--- src/rtl/dff_bank_arbiter.sv ---
// Shared WIDTH-bit register bank (q/qbar) written by one of N requesters at a time.
// Round-robin pick in IDLE, write in LOAD, one-cycle ack in ACK.
module dff_bank_arbiter #(
    parameter int unsigned       N       = 4,
    parameter int unsigned       WIDTH   = 8,
    parameter logic [WIDTH-1:0]  RST_VAL = '0
) (
    input  logic                 clk,
    input  logic                 clr,
    input  logic [N-1:0]         req,
    input  logic [N*WIDTH-1:0]   data,
    output logic [N-1:0]         gnt,
    output logic [N-1:0]         ack,
    output logic [WIDTH-1:0]     q,
    output logic [WIDTH-1:0]     qbar,
    output logic                 busy
);

    localparam int unsigned PW = (N > 1) ? $clog2(N) : 1;

    typedef enum logic [1:0] {
        S_IDLE = 2'd0,
        S_LOAD = 2'd1,
        S_ACK  = 2'd2
    } state_t;

    state_t            state_q, state_d;
    logic [PW-1:0]     ptr_q, ptr_d;
    logic [PW-1:0]     win_q, win_d;
    logic [N-1:0]      gnt_q, gnt_d;
    logic [N-1:0]      ack_q, ack_d;
    logic [WIDTH-1:0]  q_q, q_d;
    logic [WIDTH-1:0]  qbar_q, qbar_d;
    logic              busy_q, busy_d;

    logic [WIDTH-1:0]  data_a [N];
    logic [PW-1:0]     cand;
    logic              found;

    always_comb begin
        for (int i = 0; i < int'(N); i++) begin
            data_a[i] = data[i*int'(WIDTH) +: WIDTH];
        end
    end

    // State register; clr wins over any transaction in flight.
    always_ff @(posedge clk) begin
        if (clr) begin
            state_q <= S_IDLE;
            ptr_q   <= '0;
            win_q   <= '0;
            gnt_q   <= '0;
            ack_q   <= '0;
            q_q     <= RST_VAL;
            qbar_q  <= ~RST_VAL;
            busy_q  <= 1'b0;
        end else begin
            state_q <= state_d;
            ptr_q   <= ptr_d;
            win_q   <= win_d;
            gnt_q   <= gnt_d;
            ack_q   <= ack_d;
            q_q     <= q_d;
            qbar_q  <= qbar_d;
            busy_q  <= busy_d;
        end
    end

    // Next-state and registered-output logic.
    always_comb begin
        state_d = state_q;
        ptr_d   = ptr_q;
        win_d   = win_q;
        gnt_d   = gnt_q;
        ack_d   = '0;
        q_d     = q_q;
        qbar_d  = qbar_q;
        busy_d  = busy_q;
        found   = 1'b0;
        cand    = '0;

        case (state_q)
            S_IDLE: begin
                gnt_d  = '0;
                busy_d = 1'b0;
                // Search starts at ptr so the last winner goes to the back of the line.
                for (int k = 0; k < int'(N); k++) begin
                    cand = PW'((int'(ptr_q) + k) % int'(N));
                    if (!found && req[cand]) begin
                        found = 1'b1;
                        win_d = cand;
                    end
                end
                if (found) begin
                    gnt_d   = N'(1) << win_d;
                    busy_d  = 1'b1;
                    state_d = S_LOAD;
                end
            end
            S_LOAD: begin
                q_d     = data_a[win_q];
                qbar_d  = ~data_a[win_q];
                ack_d   = N'(1) << win_q;
                state_d = S_ACK;
            end
            S_ACK: begin
                ptr_d   = (win_q == PW'(N - 1)) ? '0 : win_q + PW'(1);
                gnt_d   = '0;
                busy_d  = 1'b0;
                state_d = S_IDLE;
            end
            default: begin
                gnt_d   = '0;
                busy_d  = 1'b0;
                state_d = S_IDLE;
            end
        endcase
    end

    assign gnt  = gnt_q;
    assign ack  = ack_q;
    assign q    = q_q;
    assign qbar = qbar_q;
    assign busy = busy_q;

endmodule

--- config.mk ---
export PLATFORM = ihp-sg13g2
export DESIGN_NAME = dff_bank_arbiter
export DESIGN_NICKNAME = d
export VERILOG_FILES = /design/src/rtl/dff_bank_arbiter.sv
export SDC_FILE = /design/constraint.sdc
export NUM_CORES = 1
export LEC_CHECK = 0
export BUFFER_PORTS_ARGS = -buffer_cell sg13g2_buf_2
export CORE_ASPECT_RATIO = 1.4
export CORE_MARGIN = 25
export CORE_UTILIZATION = 50
export CTS_CLUSTER_SIZE = 6
export DETAILED_ROUTE_END_ITERATION = 12
export GPL_ROUTABILITY_DRIVEN = 0
export PLACE_DENSITY = 0.8
export SLEW_MARGIN = 40
export SYNTH_ARGS = -nofsm -noshare
export SYNTH_HDL_FRONTEND = slang
export SYNTH_SLANG_ARGS = --single-unit
--- constraint.sdc ---
create_clock -name clk -period 1.4 [get_ports clk]
set_input_delay 0.28 -clock clk [delete_from_list [all_inputs] [get_ports clk]]
set_output_delay 0.28 -clock clk [all_outputs]
set_load 0.02 [all_outputs]
# Word-level counts from Yosys, hierarchy flattened

Index checks and enable logic that the tools add are counted.

Output and inout port bits: 25
Logic and storage cells: 65
Register bits after elaboration: 31

Mux-type cells: 31
Add/subtract/negate cells: 4
Shifts and indexed selects: 2
Magnitude comparators: 5
Bitwise gates (word level): 3
Reductions and logical operators: 8
Eq/ne operators: 4

Operator list:

| cell                                                                          | number |
|---|---|
| 8-bit binary-select mux with 2-bit select                                     | 1 |
| 8-bit two-way mux                                                             | 2 |
| 2-bit two-way mux                                                             | 7 |
| 1-bit two-way mux                                                             | 13 |
| 2-bit by 3-bit less-than comparator with 1-bit output (second input constant) | 4 |
| 1-bit binary-select mux with 2-bit select                                     | 4 |
| 8-bit inverter                                                                | 1 |
| 4-bit one-hot mux with 2 select lines                                         | 1 |
| 1-bit by 2-bit << shifter with 4-bit output (first input constant)            | 2 |
| 2-bit by 1-bit adder with 2-bit output (second input constant)                | 2 |
| 2-bit adder (second input constant)                                           | 2 |
| 2-bit equality test (second input constant)                                   | 2 |
| 4-bit two-way mux                                                             | 1 |
| 2-bit one-hot mux with 2 select lines                                         | 1 |
| 3-bit >= comparator (second input constant)                                   | 1 |
| 1-bit logical AND                                                             | 3 |
| 1-bit zero test                                                               | 3 |
| 2-bit inverter with 3-bit output                                              | 1 |
| 2-bit by 1-bit equality test with 1-bit output (second input constant)        | 1 |
| 2-bit zero test                                                               | 1 |
| 2-bit inequality test (second input constant)                                 | 1 |
| 1-bit one-hot mux with 2 select lines                                         | 1 |
| 2-bit OR reduction                                                            | 1 |
| 1-bit inverter                                                                | 1 |

# Depth between registers and ports, before layout

Gate-level depths: netlist of run 1.

Depth in word-level cells: 19
Mapped depth: 6
Depth with buffers taken out: 5

# Worst setup path after synthesis of run 1

OpenSTA, ideal clock, no wires.

Path type: in2reg
From: input port req[0]
To: register gnt_q[0] (netlist: gnt[0])
Buffers on the path: 1
Data arrival time: 0.964 ns
Setup slack: 0.317 ns
Library setup time: 0.119 ns
Required time: 1.281 ns
Cell stages on the path: 6
Path through: buf_8 or3_1 a21oi_1 a21o_1 a221oi_1 a21o_1

Word-level cells in the longest chain between the ends: 19

Ends and longest elaborated chain:

| item                                        | RTL line | source |
|---|---|---|
| start: declaration                          | 10       | `input logic [N-1:0] req,` |
| 1-bit binary-select mux with 2-bit select   | 89       | `if (!found && req[cand]) begin` |
| 1-bit two-way mux (implied by the code)     | 89       |  |
| 1-bit two-way mux                           | 89       |  |
| 1-bit two-way mux                           | 82       | `case (state_q)` |
| 1-bit zero test                             | 89       |  |
| 1-bit logical AND                           | 89       |  |
| 1-bit two-way mux                           | 89       |  |
| 1-bit two-way mux                           | 82       |  |
| [... 3 more ...]                            | --       |  |
| 1-bit two-way mux                           | 82       |  |
| 1-bit zero test                             | 89       |  |
| 1-bit logical AND                           | 89       |  |
| 2-bit two-way mux                           | 89       |  |
| 2-bit two-way mux                           | 82       |  |
| 1-bit by 2-bit << shifter with 4-bit output | 95       | `gnt_d = N'(1) << win_d;` |
| 4-bit two-way mux *                         | 94       | `if (found) begin` |
| 4-bit one-hot mux with 2 select lines *     | 82       |  |
| end signal: assignment                      | 61       | `gnt_q <= gnt_d;` |
| end: declaration                            | 30       | `logic [N-1:0] gnt_q, gnt_d;` |

Mark *: on every way between the ends. The rest lies on a longest branch, timed or not. The select of a mux whose other input is x is not followed.
A chain may end at the register's enable or synchronous reset.

# Worst setup path in the final report of run 1

From: register ptr_q[0]
To: register gnt_q[0] (netlist: gnt[0])

Word-level cells in the longest chain between the ends: 19

Ends and longest elaborated chain:

| item                                        | RTL line | source |
|---|---|---|
| start: declaration                          | 28       | `logic [PW-1:0] ptr_q, ptr_d;` |
| start signal: assignment                    | 59       | `ptr_q <= ptr_d;` |
| 1-bit binary-select mux with 2-bit select   | 89       |  |
| 1-bit two-way mux (implied by the code)     | 89       |  |
| 1-bit two-way mux                           | 89       |  |
| 1-bit two-way mux                           | 82       |  |
| 1-bit zero test                             | 89       |  |
| 1-bit logical AND                           | 89       |  |
| 1-bit two-way mux                           | 89       |  |
| 1-bit two-way mux                           | 82       |  |
| [... 3 more ...]                            | --       |  |
| 1-bit two-way mux                           | 82       |  |
| 1-bit zero test                             | 89       |  |
| 1-bit logical AND                           | 89       |  |
| 2-bit two-way mux                           | 89       |  |
| 2-bit two-way mux                           | 82       |  |
| 1-bit by 2-bit << shifter with 4-bit output | 95       |  |
| 4-bit two-way mux *                         | 94       |  |
| 4-bit one-hot mux with 2 select lines *     | 82       |  |

Marks and branches as above.

==> flow_metrics.tcl, run 1 <==
set metrics [dict create \
    status "finished clean" \
    grt_pass1_vias 1384 \
    synth_top_area_cell "dfrbpq_1" \
    period_share 0.906 \
    rsz0062_at_grt "no" \
    synth_warnings 1 \
    grt_pass1_wl_mm 10.1 \
    clockBufferDepth 2 \
    p_leak_nw 131 \
    final_cell_mix "buf_2 (62), dfrbpq_1 (31), tiehi (31), nand2_1 (22), o21ai_1 (16)" \
    end_kind "flop" \
    postCtsHoldBufs 0 \
    regArea_um2 1520 \
    worstSetupPathType "flop to flop" \
    slew_headroom 0.850 \
    cp_max_fo 8 \
    dp_hpwl_mm 5.62 \
    start_util 0.535 \
    yosysUniqueCellTypes 29 \
    switchingPower_mw 0.407 \
    synth_flop_cell "dfrbpq_1" \
    portBuffers 62 \
    grt_max_degree 9 \
    r2r_start "ptr_q[0]" \
    tritoncts "built" \
    hp-class "input pin to flop" \
    drv_cap 0 \
    power.density_nw_per_um2 542 \
    grtUsagemetal2 0.159 \
    clk_latency_ps 210 \
    fillers 287 \
    final-hold-violation-count 0 \
    overflow 0 \
    postCtsSetupBuffers 0 \
    viasPerCell 5.35 \
    cts_root_buffer "buf_4" \
    synth.area.top_cells "dfrbpq_1 (50%), mux4_1 (10%), nand2_1 (5.3%)" \
    first_iter_violations 88 \
    ys_seq_elements 31 \
    metal4_usage 0.00434 \
    post_cts_resized 0 \
    cts.reportedPaths.clkPinSlew_ps 40 \
    avgSynthCellArea_um2 19.2 \
    synth_cells 157 \
    p_int_mw 1.67 \
    ir_drop_uv 5380 \
    multiInputGateArea_um2 1260 \
    critPathArrivalTime_ps 1370 \
    setup_viol_count_final 0 \
    utilization 0.681 \
    h-tree-depth 3 \
    antenna_found_initial 0 \
    drc_errors 0 \
    worst_pin_slew_ps 376 \
    drv_slew 0 \
    cts.sink_count 31 \
    row_count 23 \
    use_metal3 0.0814 \
    syn_area_um2 3010 \
    worstSetupStartpointType "flop" \
    grt_use_total 0.0584 \
    p_sw_frac 0.196 \
    crit_start "ptr_q[0]" \
    die_w_um 116 \
    yosys.area.top_type_share 0.504 \
    clock_skew_ps 1.86 \
    antennaDiodeCount 0 \
    core-area_um2 5630 \
    drt-total-wl_mm 6.67 \
    drtAntennaViolNets 0 \
    clockPowerShare 0.209 \
    power_frac_comb 0.167 \
    final_common_cell "buf_2" \
    fp.dieH_um 142 \
    fin_nets 299 \
    dr.pass1.iters 3 \
    final_layout_size_suffix_gt1_frac 0.285 \
    io_pins 63 \
    wl_per_cell_um 25.7 \
    required_ps 1500 \
    r2r_setup_slack_ps 130 \
    grt-busiest-layer "Metal2" \
    syn2layout_area_growth_pct 27.3 \
    die-area_um2 16400 \
    vias 1390 \
    p_seq_frac 0.625 \
    setup_tns_ps 0 \
    finalCriticalPeriod_ps 1270 \
    ys_seq_area_frac 0.504 \
    fmaxAchievable_ghz 0.788 \
    fanout_violations 0 \
    min_from "clr" \
    n_tap_cell 0 \
    cts_inserted_buffers 9 \
]
==> Yosys cell counts (2+ instances only) <==
| library cell | count |
|---|---|
| a21oi_1 | 15 |
| and3_1 | 2 |
| a221oi_1 | 3 |
| nor4_1 | 3 |
| buf_16 | 2 |
| a22oi_1 | 3 |
| buf_8 | 2 |
| mux4_1 | 8 |
| buf_1 | 4 |
| and2_1 | 5 |
| a21o_1 | 7 |
| o21ai_1 | 16 |
| dfrbpq_1 | 31 |
| nand3b_1 | 2 |
| nor2b_1 | 3 |
| nor2_1 | 7 |
| nand2b_1 | 5 |
| inv_1 | 7 |
| nand2_1 | 22 |
==> critical path, stage by stage (launching register included) <==
cell,delay (ps)
dfrbpq_1,210
buf_1,160
nand3b_1,110
and2_1,100
a22oi_1,70
a221oi_1,330
a21o_1,190
==> layout make-up <==
class | instances | share of cell area
tie cells | 31 | 0.0587
multi-input cells | 108 | 0.328
flip-flops and latches | 31 | 0.396
inverters | 7 | 0.00993
repair buffers | 73 | 0.172
clock buffers | 9 | 0.0341
clock inverters | 1 | 0.00142
==> cell families after synthesis <==
logic type | synth area share
simple gates | 0.158
compound gates | 0.148
flops | 0.504
buf+inv | 0.0759
mux | 0.107
xor+xnor | 0.00482
other cells | 0.00241
==> metrics by stage <==
step | cells | total power, mW | area, um2 | worst slack, ps | hold slack, ps
2_1_floorplan | 187 | 1.54 | 3230 | 317 | 306
3_3_place_gp | 250 | 1.65 | 3700 | 167 | 277
3_5_place_dp | 250 | 1.66 | 3700 | 142 | 282
4_1_cts | 260 | 2.09 | 3840 | 134 | 241
5_1_grt | 260 | 2.17 | 3840 | 30.4 | 237
6_report | 260 | 2.08 | 3840 | 131 | 243
==> per-layer routing <==
layer	vias up	wire, um
Metal1	766	-
Metal2	603	3820
Metal3	21	2630
Metal4	0	225
Metal5	-	0
==> power groups by stage <==
stage / Sequential (mW) / Clock, mW / Combinational (mW)
floorplan: 1.33 / 0 / 0.212
global placement: 1.31 / 0 / 0.340
detailed placement: 1.31 / 0 / 0.348
CTS: 1.30 / 0.446 / 0.348
global route: 1.30 / 0.479 / 0.382
finish: 1.30 / 0.433 / 0.346
==> state kept, by name, summed over array words and instances (netlist names) <==
signal   flops
gnt          4
ack          4
busy         1
win_q        2
ptr_q        2
qbar         8
state_q      2
q            8
==> final timing paths <==
kind                 end  depth (start not counted)
setup / recovery  gnt[0]                          6
hold / removal      q[2]                          2
setup reg to reg  gnt[0]                          6
hold reg to reg   gnt[3]                          2
No activity file was read; power rests on OpenSTA's default activity.
==> run 2: changes to the inputs <==
- CORE_UTILIZATION: 50 -> 40
- PLACE_DENSITY: 0.8 -> 0.66
==> flow_metrics.tcl, run 2 (same netlist as run 1, synthesis figures left out) <==
set metrics [dict create \
    status "finished clean" \
    required_ps 1500 \
    post_cts_resized 0 \
    worstSetupStartpointType "flop" \
    postCtsSetupBuffers 0 \
    drv_cap 0 \
    clockBufferDepth 2 \
    final_layout_size_suffix_gt1_frac 0.281 \
    rsz0062_at_grt "no" \
    start_util 0.423 \
    cp_max_fo 8 \
    final_common_cell "buf_2" \
    hp-class "input pin to flop" \
    crit_buf_inv 1 \
    regArea_um2 1520 \
    antenna_found_initial 0 \
    drv_slew 0 \
    overflow 0 \
    worst_pin_slew_ps 303 \
    p_leak_nw 220 \
    drc_errors 0 \
    fanout_violations 0 \
    p_int_mw 1.67 \
    crit_chain "buf_1 > mux2_1 > o21ai_1 > a221oi_1 > and2_1 > a21o_1" \
    fmaxAchievable_ghz 0.805 \
    h-tree-depth 3 \
    utilization 0.542 \
    final-hold-violation-count 0 \
    worstSetupPathType "flop to flop" \
    switchingPower_mw 0.410 \
    die-area_um2 18800 \
    cpMaxStageDelayCell "a221oi_1" \
    drtAntennaViolNets 0 \
    postCtsHoldBufs 0 \
    vias 1337 \
    setup_tns_ps 0 \
    slew_headroom 0.879 \
    clockPowerShare 0.211 \
    syn2layout_area_growth_pct 28.0 \
    power.density_nw_per_um2 540 \
    placed_area_um2 3720 \
    grt_pass1_vias 1387 \
    dp_hpwl_mm 5.37 \
    period_share 0.888 \
    power_frac_comb 0.166 \
    grt_use_total 0.0492 \
    dp_slack_ps 174 \
    antennaDiodeCount 0 \
    fp.dieH_um 153 \
    tritoncts "built" \
    multiInputGateArea_um2 1260 \
    postLayoutSetupSlackWorst_ps 157 \
    critPathArrivalTime_ps 1340 \
    drt-total-wl_mm 6.49 \
    p_sw_frac 0.197 \
    io_pins 63 \
    fillers 422 \
    cts.sink_count 31 \
    design_area_um2 3860 \
    row_count 26 \
    die_w_um 123 \
    worst_path_dominant_cell_family "compound AO/OA/AOI/OAI gates" \
    end_kind "flop" \
    p_seq_frac 0.622 \
    final_cell_mix "buf_2 (62), dfrbpq_1 (31), tiehi (31), nand2_1 (22), o21ai_1 (16)" \
    fin_nets 302 \
    cts_root_buffer "buf_4" \
    wl_per_cell_um 24.7 \
    ir_drop_uv 7770 \
    core-area_um2 7120 \
    clk_latency_ps 220 \
    viasPerCell 5.08 \
    cpPeakStageDelay_ps 280 \
    cts_inserted_buffers 9 \
    grt_max_degree 9 \
    clock_skew_ps 6.35 \
    first_iter_violations 45 \
    finalCriticalPeriod_ps 1240 \
    setup_viol_count_final 0 \
    portBuffers 62 \
    n_tap_cell 0 \
    dr.pass1.iters 4 \
    cts.reportedPaths.clkPinSlew_ps 40 \
    grt_pass1_wl_mm 9.81 \
]
-- run 2: changes by cell type in the layout (fill, tap and decap cells not counted) --
cell   change
buf_1      +3
-- run 2: cell type report --
class | count | area share
flip-flops and latches | 31 | 0.394
multi-input cells | 108 | 0.326
repair buffers | 76 | 0.176
tie cells | 31 | 0.0583
clock buffers | 9 | 0.0339
inverters | 7 | 0.00988
clock inverters | 1 | 0.00141
-- run 2: power by group through the flow --
stage | combinational (mW) | sequential [mW] | clock [mW]
3_3_place_gp | 0.348 | 1.31 | 0
5_1_grt | 0.383 | 1.30 | 0.496
4_1_cts | 0.352 | 1.30 | 0.456
3_5_place_dp | 0.351 | 1.31 | 0
2_1_floorplan | 0.212 | 1.33 | 0
6_report | 0.346 | 1.30 | 0.441
-- run 2: per-layer routing --
metal | vias up | track usage | wire (um)
Metal4 | 0 | 0 | 42
Metal1 | 769 | - | -
Metal5 | - | 0 | 0
Metal3 | 13 | 0.0763 | 2770
Metal2 | 555 | 0.126 | 3680
-- run 2: through the flow --
step,cells,power [mW],hold WS [ps]
after global routing,263,2.18,260
final,263,2.08,258
after detailed placement,253,1.66,279
after floorplan,187,1.54,306
after global placement,253,1.66,276
after CTS,263,2.11,257
-- run 2: worst paths after layout --
path	from	endpoint	slack [ps]	cells after the start
worst max-delay path	ptr_q[1]	gnt[0]	160	6
worst min-delay path	clr	ptr_q[1]	260	2
worst min register to register	gnt[3]	gnt[3]	280	2
worst max register to register	ptr_q[1]	gnt[0]	160	6
==> run 3: changes to the inputs <==
- ABC_AREA: default -> 1
- PLACE_DENSITY: 0.66 -> 0.69
- clock period: 1.4 -> 1.12 ns (I/O delays scaled with it)
==> flow_metrics.tcl, run 3 <==
set metrics [dict create \
    status "complete, but fails checks" \
    violations "negative setup slack" \
    synth_top_area_cell "dfrbpq_1" \
    power.density_nw_per_um2 666 \
    die-area_um2 18800 \
    vias 1690 \
    row_count 26 \
    fillers 427 \
    portBuffers 62 \
    start_util 0.420 \
    core-area_um2 7120 \
    yosys.area.top_type_share 0.507 \
    drtAntennaViolNets 0 \
    fanout_violations 0 \
    dp_slack_ps -120 \
    final_common_cell "buf_2" \
    viasPerCell 5.03 \
    first_iter_violations 70 \
    yosysUniqueCellTypes 24 \
    clock_skew_ps 4.83 \
    synth_cells 199 \
    grt_use_total 0.0540 \
    fp.dieH_um 152 \
    worstSetupStartpointType "flop" \
    synth_warnings 1 \
    ir_drop_uv 6680 \
    antennaDiodeCount 0 \
    setup_viol_count_final 7 \
    drc_errors 0 \
    postLayoutSetupSlackWorst_ps -89.7 \
    final-hold-violation-count 0 \
    cts_inserted_buffers 9 \
    grt_pass1_vias 1755 \
    clk_latency_ps 210 \
    syn_area_um2 2990 \
    holdPathStages 2 \
    rsz0062_at_grt "yes" \
    drv_slew 0 \
    multiInputGateArea_um2 1360 \
    cp_max_fo 7 \
    worstSetupPathType "flop to flop" \
    setup_tns_ps -431 \
    cts.reportedPaths.clkPinSlew_ps 40 \
    grt_max_degree 9 \
    dp_hpwl_mm 5.95 \
    fin_nets 375 \
    fmaxAchievable_ghz 0.827 \
    ys_seq_elements 31 \
    p_leak_nw 197 \
    period_share 1.08 \
    dr.pass1.iters 4 \
    synth_commonest_cells "nand2_1 (53), dfrbpq_1 (31), a21oi_1 (15), inv_1 (15), nor2_1 (15)" \
    n_tap_cell 0 \
    hp-class "input pin to flop" \
    critPathArrivalTime_ps 1310 \
    h-tree-depth 3 \
    grt_pass1_wl_mm 11.2 \
    overflow 0 \
    required_ps 1220 \
    final_layout_size_suffix_gt1_frac 0.330 \
    post-synth-top-count-cell "nand2_1" \
    cts_root_buffer "buf_4" \
    syn2layout_area_growth_pct 41.3 \
    total_power_mw 2.82 \
    slew_headroom 0.926 \
    drv_cap 0 \
    tritoncts "built" \
    drt-total-wl_mm 7.35 \
    antenna_found_initial 0 \
    postCtsHoldBufs 0 \
    ys_seq_area_frac 0.507 \
    wl_per_cell_um 21.9 \
    synth_flop_cell "dfrbpq_1" \
    cts.sink_count 31 \
    clockBufferDepth 2 \
    regArea_um2 1520 \
    finalCriticalPeriod_ps 1210 \
    die_w_um 123 \
    utilization 0.594 \
    end_kind "flop" \
    worst_pin_slew_ps 186 \
    io_pins 63 \
    synth.area.top_cells "dfrbpq_1 (51%), nand2_1 (13%), a22oi_1 (5.1%)" \
    avgSynthCellArea_um2 15.0 \
    ff2ff_path_depth 14 \
    final_cell_mix "buf_2 (71), nand2_1 (40), tiehi (31), dfrbpq_1 (30), buf_1 (30)" \
]
run 3: changes by cell type in the layout (fill, tap and decap cells not counted), moves of 4 or more:
cell      previous run  this run
nand3_1              0        11
a22oi_1              3        14
nor2_1               7        14
mux4_1               8         0
and2_1               5         0
nand2_2              0        16
inv_1                8        15
buf_1               13        30
o21ai_1             16        11
nand2_1             22        40
buf_2               62        71
nand2b_1             5         1
run 3: cells by family (layout without fill, tap and decap cells):
kind of cell,Yosys count,in the layout,synth area share
AND/OR/NAND/NOR,94,94,0.252
AO/OA/AOI/OAI,49,49,0.168
flip-flops,31,31,0.507
buffers and inverters,22,129,0.0612
XOR/XNOR,2,2,0.00970
other,1,31,0.00242
run 3: final timing paths:
| check | end | startpoint | slack, ps |
|---|---|---|---|
| hold reg to reg | q[7] | q[7] | 290 |
| setup reg to reg | gnt[2] | ptr_q[0] | -90 |
| hold / removal | q[3] | clr | 190 |
| setup / recovery | gnt[2] | ptr_q[0] | -90 |
run 3: power breakdown:
group | internal [mW] | switching (mW)
registers | 1.61 | 0.0406
logic | 0.265 | 0.358
clock network | 0.296 | 0.249
total | 2.17 | 0.647
run 3: critical path, stage by stage (launching register included):
cell and delay [ps]:
dfrbpq_2 200, buf_8 90, inv_8 30, nand2_2 30, nand2_2 50, nand2_2 50, nand2_2 70, buf_1 90
nor3_2 110, inv_2 50, nand3_1 70, nand2_2 70, nor2b_2 60, nand3_1 70, nand2_1 40
run 3: stage by stage:
stage | area [um2] | hold WS, ps | cells
floorplan | 3210 | 296 | 229
global placement | 3950 | 279 | 318
detailed placement | 3950 | 285 | 318
CTS | 4140 | 186 | 331
global route | 4230 | 179 | 336
finish | 4230 | 193 | 336
run 3: repair_timing:
action / in CTS / in global routing
resized for setup: 7 / 18
setup buffers: 4 / 6
pin swaps: 4 / 6
setup endpoints to repair: 7 / 13
run 3: final cells by class:
type	instances	share of cell area
Clock buffer	9	0.0309
Clock inverter	1	0.00129
Inverter	17	0.0257
Multi-Input combinational cell	145	0.320
Sequential cell	31	0.359
Tie cell	31	0.0532
Timing Repair Buffer	102	0.209
run 3: layer usage:
metal   vias to the layer above  GRT usage  part of all wire  wire length, um
Metal2                      730      0.149              0.61             4480
Metal5                        -          0                 0                0
Metal1                      931          -                 -                -
Metal4                        0          0             0.019              139
Metal3                       29     0.0757              0.37             2730
